`src/rtl/writeback_queue.sv`:
```
// Writeback queue: merges ALU and load results into one register-file write port
// through a 4-entry FIFO. Define WB_BYPASS_EN to write a lone source straight through an empty queue.
module writeback_queue (
    input  logic        clk,
    input  logic        rst,
    input  logic        alu_valid,
    input  logic [3:0]  alu_rd,
    input  logic [31:0] alu_data,
    output logic        alu_ready,
    input  logic        mem_valid,
    input  logic [3:0]  mem_rd,
    input  logic [31:0] mem_data,
    output logic        mem_ready,
    output logic [3:0]  rf_rd,
    output logic [31:0] rf_write_data,
    output logic        rf_reg_write,
    output logic [15:0] busy_mask,
    output logic [2:0]  count
);

    localparam int DEPTH = 4;

    logic [3:0]  rd_mem   [DEPTH];
    logic [31:0] data_mem [DEPTH];

    logic [1:0] wr_ptr_q, wr_ptr_d;
    logic [1:0] rd_ptr_q, rd_ptr_d;
    logic [2:0] count_q, count_d;

    logic       mem_enq, alu_enq, deq, bypass, head_valid;
    logic [1:0] alu_slot, scan_slot;

    // NOTE: every signal written in always_comb gets a default at the top so no path leaves it unassigned (no latches).
    always_comb begin
        mem_ready = !rst && (count_q <= 3'd3);
        alu_ready = !rst && ((count_q <= 3'd2) || ((count_q == 3'd3) && !mem_valid));
`ifdef WB_BYPASS_EN
        bypass = !rst && (count_q == 3'd0) && (alu_valid ^ mem_valid);
`else
        bypass = 1'b0;
`endif
        // A bypassed result is consumed by the write port, so it never occupies a slot.
        mem_enq  = mem_valid && mem_ready && !bypass;
        alu_enq  = alu_valid && alu_ready && !bypass;
        deq      = (count_q != 3'd0);
        alu_slot = wr_ptr_q + 2'(mem_enq);
        wr_ptr_d = wr_ptr_q + 2'(mem_enq) + 2'(alu_enq);
        rd_ptr_d = rd_ptr_q + 2'(deq);
        count_d  = count_q + 3'(mem_enq) + 3'(alu_enq) - 3'(deq);
    end

    // NOTE: sequential state uses non-blocking assignments so every register samples pre-edge values.
    always_ff @(posedge clk) begin
        if (rst) begin
            wr_ptr_q <= 2'd0;
            rd_ptr_q <= 2'd0;
            count_q  <= 3'd0;
        end else begin
            wr_ptr_q <= wr_ptr_d;
            rd_ptr_q <= rd_ptr_d;
            count_q  <= count_d;
        end
    end

    // NOTE: payload storage has no reset; count_q alone decides which slots are meaningful.
    always_ff @(posedge clk) begin
        if (mem_enq) begin
            rd_mem[wr_ptr_q]   <= mem_rd;
            data_mem[wr_ptr_q] <= mem_data;
        end
        if (alu_enq) begin
            rd_mem[alu_slot]   <= alu_rd;
            data_mem[alu_slot] <= alu_data;
        end
    end

    always_comb begin
        head_valid    = !rst && (count_q != 3'd0);
        rf_reg_write  = head_valid;
        rf_rd         = head_valid ? rd_mem[rd_ptr_q] : 4'd0;
        rf_write_data = head_valid ? data_mem[rd_ptr_q] : 32'd0;
`ifdef WB_BYPASS_EN
        if (bypass) begin
            rf_reg_write  = 1'b1;
            rf_rd         = alu_valid ? alu_rd : mem_rd;
            rf_write_data = alu_valid ? alu_data : mem_data;
        end
`endif
    end

    // The head is still counted as busy during the cycle it is being written.
    always_comb begin
        busy_mask = 16'd0;
        scan_slot = 2'd0;
        for (int k = 0; k < DEPTH; k++) begin
            scan_slot = rd_ptr_q + 2'(k);
            if (!rst && (3'(k) < count_q))
                busy_mask[rd_mem[scan_slot]] = 1'b1;
        end
    end

    assign count = count_q;

endmodule

```
`config.mk`:
```
export PLATFORM = ihp-sg13g2
export DESIGN_NAME = writeback_queue
export DESIGN_NICKNAME = d
export VERILOG_FILES = /design/src/rtl/writeback_queue.sv
export SDC_FILE = /design/constraint.sdc
export NUM_CORES = 1
export LEC_CHECK = 0
export BUFFER_PORTS_ARGS = -buffer_cell sg13g2_buf_4
export CORE_UTILIZATION = 45
export DETAILED_ROUTE_END_ITERATION = 12
export HOLD_SLACK_MARGIN = 0.15
export PLACE_DENSITY = 0.75
export SKIP_LAST_GASP = 1
export SYNTH_ARGS = -nofsm -noshare
export SYNTH_HDL_FRONTEND = slang
export SYNTH_SLANG_ARGS = --single-unit
```
`constraint.sdc`:
```
create_clock -name clk -period 3.9 [get_ports clk]
set_input_delay 0.39 -clock clk [delete_from_list [all_inputs] [get_ports clk]]
set_output_delay 0.39 -clock clk [all_outputs]
set_load 0.03 [all_outputs]
```
==> qor.yml, run 1 <==
outcome: "finished with violations"
violations: "max-fanout violations"
numPortBuffers: 133
core-area_um2: 36200
layout_setup_ws_ns: 1.27
grt_usage_pct: 9.47
synth_seq_cells: 151
crit_path_start: "rd_ptr_q[0]"
cp_max_fo: 7
instances_no_fill: 1248
critPathLaunchType: "flop"
metal2Wirelength_mm: 18.6
ys.flop_type: "dfrbpq_1"
ant_nets: 0
post_drt_wl_per_cell_um: 29.4
cts_max_path_buffers: 3
hold_buffers: 0
cp_data_required_time_ns: 3.51
cts.sinks: 151
worst_hold_path_type: "in -> reg"
yosys_warnings: 1
clk_pin_slew_ns: 0.03
grt_pass1_vias: 8029
regToRegSetupSlack_ns: 1.81
diodes: 0
die_h_um: 227
drive_gt1_share_pct: 16.4
cts_root_buf: "buf_8"
fillCellCount: 1909
antenna_found_initial: 0
dp_slack_ns: 1.59
crit_type: "reg -> out"
worst_pin_slew_ns: 0.584
final_area_um2: 20400
fin_setup_tns_ns: 0
syn_area_per_cell_um2: 18.3
p_int_mw: 4.53
min_from: "mem_data[26]"
num_vias: 7684
drc: 0
cts_setup_buffers: 0
clockPowerShare_pct: 30.6
max_freq_mhz: 380
rsz0062_at_grt: "no"
p_seq_share_pct: 51.4
setup_violations: 0
clock_latency_ns: 0.38
p_sw_mw: 1.24
sw_frac_of_total_pct: 21.4
htreeDepth: 5
skew_ns: 0.0158
place_hpwl_mm: 28.1
critPathArrivalTime_ns: 2.24
placed_cell_area_um2: 18900
r2r_start: "count[2]"
syn_inst: 905
final-hold-violation-count: 0
dieWidth_um: 227
first_pass_iters: 4
grt_max_degree: 17
gp_congestion: 0.521
leakagePower_nw: 1130
drt_wl_total_mm: 36.7
nNetsFinal: 1317
endpoint_kind: "output port"
top_layer_used: "Metal5"
fanout_violations: 1
p_comb_share_pct: 18.0
synth.distinct_cells: 38
grt_first_pass_wirelength_mm: 56.4
die_area_um2: 51500
period_minus_slack_ns: 2.63
ios: 134
overflow: 0
cts_buffers: 49
avgViaCountPerCell: 6.16
max_slew_margin_pct: 76.7
drv_slew: 0
syn2layout_area_growth_pct: 23.2
period_share_pct: 67.6
drv_cap: 0
wl_metal3_mm: 16.4
powerDensity_nw_per_um2: 282
row_count: 50
seq_area_frac_synth_pct: 44.6
tap_cells: 0
initial_core_util_pct: 45.8
synth_area_um2: 16600
wl_metal4_mm: 1.54
layout_common_cells: "dfrbpq_1, tiehi, inv_1, buf_4, a22oi_1"
cts_tree: "built"
dp.cells: 1190
cts_resized: 0
initialDrtViolationCount: 449
peakVddDrop_mv: 3.00
==> critical path: stages (launching register included) <==
cell	delay, ns
dfrbpq_1	0.29
buf_1	0.31
buf_1	0.36
buf_1	0.40
mux4_1	0.33
and2_1	0.09
buf_4	0.09
==> per-layer routing <==
layer   global-route usage, %  vias up
Metal5                      0        -
Metal4                  0.263       10
Metal3                   15.2      244
Metal2                   23.3     3544
Metal1                      -     3886
==> cell type report <==
type | count | area [um2] | area share (%)
tie | 151 | 1100 | 5.36
sequential | 151 | 7400 | 36.2
timing repair buffer | 217 | 2540 | 12.4
multi-input combinational | 539 | 7100 | 34.8
inverter | 132 | 751 | 3.67
clock buffer | 49 | 1500 | 7.36
clock inverter | 9 | 49.0 | 0.240
==> final timing paths <==
kind,depth (start not counted),endpoint
min reg2reg,2,data_mem[0][30]
min,3,data_mem[2][26]
max,6,rf_write_data[15]
max reg2reg,9,data_mem[0][12]
==> state kept, by name (all words and copies together), names as in the netlist <==
name      cells
data_mem    128
rd_ptr_q      2
wr_ptr_q      2
rd_mem       16
count         3
==> synth_stat cells (2+ instances only) <==
cell	count	area share (%)
nand3_1	6	0.33
o21ai_1	105	5.7
nor3_1	10	0.55
a22oi_1	130	8.5
mux2_2	11	1.3
buf_8	10	1.4
or2_2	3	0.20
mux2_1	69	7.6
and2_1	44	2.4
buf_16	12	3.3
mux4_1	40	9.2
inv_2	2	0.088
nand2_1	42	1.8
nor2b_1	14	0.77
nor2_1	17	0.74
buf_1	29	1.3
nand4_1	3	0.20
and3_1	3	0.23
inv_1	129	4.2
a21o_1	23	1.8
dfrbpq_1	151	45
nor4_1	3	0.20
a21oi_1	3	0.16
a21oi_2	3	0.26
buf_4	10	0.88
buf_2	21	1.1
==> cells by family after synthesis <==
kind of cell	share of synthesized area [%]
AO/OA/AOI/OAI	16.5
XOR/XNOR	0.175
buffers and inverters	12.5
flip-flops	44.6
multiplexers	18.1
other	0.0438
AND/OR/NAND/NOR	8.04
==> power groups by stage <==
stage / sequential, mW / combinational [mW] / clock [mW]
floorplan: 2.90 / 0.812 / 0
global placement: 2.97 / 1.01 / 0
detailed placement: 2.98 / 1.03 / 0
CTS: 2.97 / 1.04 / 1.78
global route: 3.00 / 1.14 / 1.86
finish: 2.97 / 1.04 / 1.77
==> stage by stage <==
step	hold WS, ns	util [%]	total power [mW]
final	0.216	56.5	5.77
after global routing	0.171	56.5	6.00
after CTS	0.197	56.5	5.78
after detailed placement	0.292	52.2	4.01
after global placement	0.290	52.2	3.98
after floorplan	0.276	-	3.71
(Power assumes the default switching activity.)
==> run 2, diff against run 1 <==
==> constraint.sdc (replaced) <==
create_clock -name clk -period 2.48 [get_ports clk]
set_input_delay 0.248 -clock clk [delete_from_list [all_inputs] [get_ports clk]]
set_output_delay 0.248 -clock clk [all_outputs]
set_load 0.03 [all_outputs]
==> run 2 against run 1 <==
Compared with the run above: the flow still finishes with violations (max-fanout violations); cell count increased by 9.0%; global-route usage increased by 0.45 points; sequential share of layout area decreased by 2.9 points; total power increased by 59%; combinational power increased by 69%; final area increased by 8.8%; clock skew decreased by 0.0050 ns; sequential power increased by 57%; count of clock-buffer cells in the layout unchanged; register-to-register slack got worse by 1.6 ns; non-clock buffer count increased by 112; setup slack got worse by 1.1 ns; critical path type is now reg -> reg; largest power group unchanged.
==> qor.yml, run 2 (synthesis gave the netlist of run 1 again) <==
wl_metal4_mm: 1.95
avgViaCountPerCell: 6.01
core-area_um2: 36200
outcome: "finished with violations"
drv_cap: 0
cts_buffers: 49
cts.sinks: 151
place_hpwl_mm: 27.9
powerDensity_nw_per_um2: 414
critPathArrivalTime_ns: 2.53
period_minus_slack_ns: 2.30
numPortBuffers: 133
grt_usage_pct: 9.92
layout_common_cells: "dfrbpq_1, tiehi, inv_1, buf_4, a22oi_1"
cp_data_required_time_ns: 2.71
diodes: 0
leakagePower_nw: 1080
fanout_violations: 1
violations: "max-fanout violations"
path_buf_inv: 5
setup_violations: 0
cp_max_fo: 8
htreeDepth: 5
initialDrtViolationCount: 519
wl_metal3_mm: 17.0
placed_cell_area_um2: 18900
fin_setup_tns_ns: 0
grtUsagemetal4_pct: 0.144
grt_pass1_vias: 8420
overflow: 0
clk_pin_slew_ns: 0.03
use_metal3_pct: 15.5
drive_gt1_share_pct: 15.4
cp_slowest_cell: "dlygate4sd3_1"
drv_slew: 0
final_area_um2: 22200
rsz0062_at_grt: "no"
num_vias: 8179
die_area_um2: 51500
gp_congestion: 0.507
cts_tree: "built"
worst_pin_slew_ns: 0.590
worst_hold_path_type: "in -> reg"
path_cells: "or2_2 -> inv_16 -> buf_1 -> nand3_1 -> a21oi_2 -> buf_1 -> buf_1 -> a22oi_1 -> dlygate4sd3_1 -> o21ai_1"
final-hold-violation-count: 0
grt_first_pass_wirelength_mm: 59.4
initial_core_util_pct: 45.8
ios: 134
top_usage_layer: "Metal2"
critPathLaunchType: "flop"
cts_max_path_buffers: 3
peakVddDrop_mv: 7.48
dieWidth_um: 227
nNetsFinal: 1429
crit_type: "reg -> reg"
clock_latency_ns: 0.37
fillCellCount: 1723
grt_max_degree: 17
skew_ns: 0.0107
cp_top_family: "buffers and inverters"
first_pass_iters: 5
die_h_um: 227
syn2layout_area_growth_pct: 34.1
metal2Wirelength_mm: 19.7
ant_nets: 0
max_slew_margin_pct: 76.5
grtUsagemetal2_pct: 25.0
tap_cells: 0
post_drt_wl_per_cell_um: 28.5
max_freq_mhz: 435
period_share_pct: 92.7
drt_wl_total_mm: 38.7
drc: 0
top_register: "data_mem"
slowest_delay_ns: 0.41
cts_setup_buffers: 0
crit_top_cell: "buf_1"
endpoint_kind: "flop"
cts_root_buf: "buf_8"
antenna_found_initial: 0
row_count: 50
largest_register_ffs: 128
run 2: changes by cell type in the layout (fill, tap and decap cells not counted), sizes merged:
cell / change
dlygate4sd3: +108
buf: +4
run 2: cell type report:
class	count	area (um2)	share of cell area, %
Clock buffer	49	1500	6.76
Clock inverter	9	49.0	0.220
Inverter	132	751	3.38
Multi-Input combinational cell	539	7100	31.9
Sequential cell	151	7400	33.3
Tie cell	151	1100	4.93
Timing Repair Buffer	329	4350	19.5
run 2: worst paths after layout:
check / endpoint / from / cells past startpoint / slack [ns]
max: data_mem[0][10] / count[2] / 10 / 0.18
max reg2reg: data_mem[0][10] / count[2] / 10 / 0.18
min: data_mem[2][1] / alu_data[1] / 3 / 0.17
min reg2reg: data_mem[2][6] / data_mem[2][6] / 2 / 0.30
run 2: routing by layer:
metal	part of all wire [%]	vias up
Metal5	0.021	-
Metal4	5.0	2
Metal3	44	300
Metal2	51	3763
Metal1	-	4114
run 2: stage by stage:
step	hold slack, ns	total power, mW	setup WS, ns	cells	util (%)
6_report	0.171	9.21	0.181	1360	61.5
5_1_grt	0.170	9.53	0.000192	1360	61.5
4_1_cts	0.154	9.18	0.223	1360	61.5
3_5_place_dp	0.293	6.30	0.474	1194	52.3
3_3_place_gp	0.288	6.24	0.547	1194	52.3
2_1_floorplan	0.276	5.83	0.963	1055	-
run 2: power breakdown:
| group | internal (mW) | switching (mW) | total, mW |
|---|---|---|---|
| Clock | 1.92 | 0.857 | 2.78 |
| Combinational | 0.952 | 0.806 | 1.76 |
| Sequential | 4.35 | 0.319 | 4.67 |
run 2: repair_timing:
| action | CTS | global route |
|---|---|---|
| endpoints found under the setup margin | 0 | 1 |
| endpoints found under the hold margin | 98 | 0 |
| hold buffers | 108 | 0 |
| resized for setup | 0 | 0 |
run 2: tightest hold or removal path, cell delays in order:
cell,delay (ns)
buf_4,0.07
a22oi_1,0.11
o21ai_1,0.07
==> run 3, diff against run 2 <==
--- a/config.mk
+++ b/config.mk
@@ -6,6 +6,7 @@
 export NUM_CORES = 1
 export LEC_CHECK = 0
 export BUFFER_PORTS_ARGS = -buffer_cell sg13g2_buf_4
+export CORE_MARGIN = 24
 export CORE_UTILIZATION = 45
 export DETAILED_ROUTE_END_ITERATION = 12
 export HOLD_SLACK_MARGIN = 0.15
==> run 3 against run 2 <==
Compared with the run above: the run still ends with max-fanout violations unresolved; highest routed layer unchanged; final area grew 0.35%; global-route usage shrank 1.0 points; critical path type is now in -> reg; non-clock buffer count grew 4.
==> qor.yml, run 3 (synthesis gave the netlist of run 1 again) <==
drive_gt1_share_pct: 15.6
period_share_pct: 93.9
cts_resized: 0
first_pass_iters: 5
drc: 0
whs_path_depth: 2
peakVddDrop_mv: 5.14
setup_violations: 0
cp_data_required_time_ns: 2.71
tap_cells: 0
row_count: 50
diodes: 0
num_vias: 8163
cts_tree: "built"
wl_metal3_mm: 16.8
period_minus_slack_ns: 2.33
fillCellCount: 1759
violations: "max-fanout violations"
clk_pin_slew_ns: 0.03
antenna_found_initial: 0
cts_max_path_buffers: 3
r2r_cells: 10
wl_metal4_mm: 1.52
dp.cells: 1194
cts.sinks: 151
top_register: "data_mem"
ant_nets: 0
endpoint_kind: "flop"
final-hold-violation-count: 0
grt_first_pass_wirelength_mm: 60.3
cp_slowest_cell: "dlygate4sd3_1"
grt_usage_pct: 8.92
crit_type: "in -> reg"
powerDensity_nw_per_um2: 412
avgViaCountPerCell: 5.98
worst_hold_path_type: "reg -> reg"
initialDrtViolationCount: 521
dieWidth_um: 240
place_hpwl_mm: 28.8
crit_top_cell: "buf_1"
numPortBuffers: 133
drt_wl_total_mm: 39.0
critPathLaunchType: "primary input"
skew_ns: 0.0206
worst_pin_slew_ns: 0.544
cts_root_buf: "buf_8"
slowest_delay_ns: 0.42
ios: 134
overflow: 0
post_drt_wl_per_cell_um: 28.6
drv_cap: 0
die_h_um: 240
gp_congestion: 0.531
nNetsFinal: 1433
leakagePower_nw: 1060
outcome: "finished with violations"
cp_max_fo: 8
fin_setup_tns_ns: 0
initial_core_util_pct: 45.8
max_freq_mhz: 430
htreeDepth: 5
clock_latency_ns: 0.38
critPathArrivalTime_ns: 2.56
core-area_um2: 36200
rsz0062_at_grt: "no"
largest_register_ffs: 128
drv_slew: 0
path_cells: "dlygate4sd3_1 -> buf_4 -> or2_2 -> inv_16 -> buf_1 -> nand3_1 -> a21oi_2 -> buf_1 -> buf_1 -> a22oi_1 -> dlygate4sd3_1 -> o21ai_1"
die_area_um2: 57600
grt_pass1_vias: 8513
grt_max_degree: 17
cts_buffers: 49
instances_no_fill: 1364
max_slew_margin_pct: 78.3
syn2layout_area_growth_pct: 34.6
layout_common_cells: "dfrbpq_1, tiehi, inv_1, buf_4, a22oi_1"
metal2Wirelength_mm: 20.7
fanout_violations: 1
==> run 3: cell count changes in the layout (fill, tap and decap cells not counted), sizes merged <==
cell,delta
dlygate4sd3,+4
==> run 3: worst paths after layout <==
path / from / endpoint / slack (ns)
max: rst / data_mem[2][26] / 0.15
min: data_mem[2][25] / data_mem[2][25] / 0.30
max reg2reg: count[2] / data_mem[2][26] / 0.23
min reg2reg: data_mem[2][25] / data_mem[2][25] / 0.30
==> run 3: where the power goes <==
| part | internal, mW | total [mW] | switching (mW) |
|---|---|---|---|
| sequential | 4.35 | 4.67 | 0.318 |
| clock | 1.92 | 2.78 | 0.858 |
| combinational | 0.958 | 1.76 | 0.802 |
==> run 3: cell type report <==
class / count / area [um2] / share of cell area (%)
clock buffers: 49 / 1500 / 6.74
tie cells: 151 / 1100 / 4.91
repair buffers: 333 / 4420 / 19.8
clock inverters: 9 / 49.0 / 0.219
inverters: 132 / 751 / 3.36
flip-flops and latches: 151 / 7400 / 33.1
multi-input cells: 539 / 7100 / 31.8
==> run 3: stage by stage <==
stage	util [%]	power, mW	area (um2)	worst slack, ns	hold slack [ns]
5_1_grt	61.7	9.55	22300	0.0384	0.311
2_1_floorplan	-	5.83	17700	0.963	0.276
3_3_place_gp	52.3	6.25	18900	0.548	0.288
3_5_place_dp	52.3	6.30	18900	0.500	0.291
4_1_cts	61.6	9.19	22300	0.195	0.167
6_report	61.7	9.21	22300	0.152	0.300
==> run 3: what timing repair did <==
action                                 CTS  global route
endpoints found under the hold margin  100             1
setup buffers                            0             0
hold buffers                           111             1
==> run 3: metal layers <==
layer | up-vias | share of wire [%] | global-route usage, %
Metal5 | - | 0.023 | 0
Metal4 | 6 | 3.9 | 0.331
Metal3 | 265 | 43 | 13.8
Metal2 | 3771 | 53 | 22.5
Metal1 | 4121 | - | -
==> run 3: critical path, delay by kind of cell <==
family	cells	cell delay [ns]
simple gates	2	0.42
buf+inv	7	1.52
compound gates	3	0.38
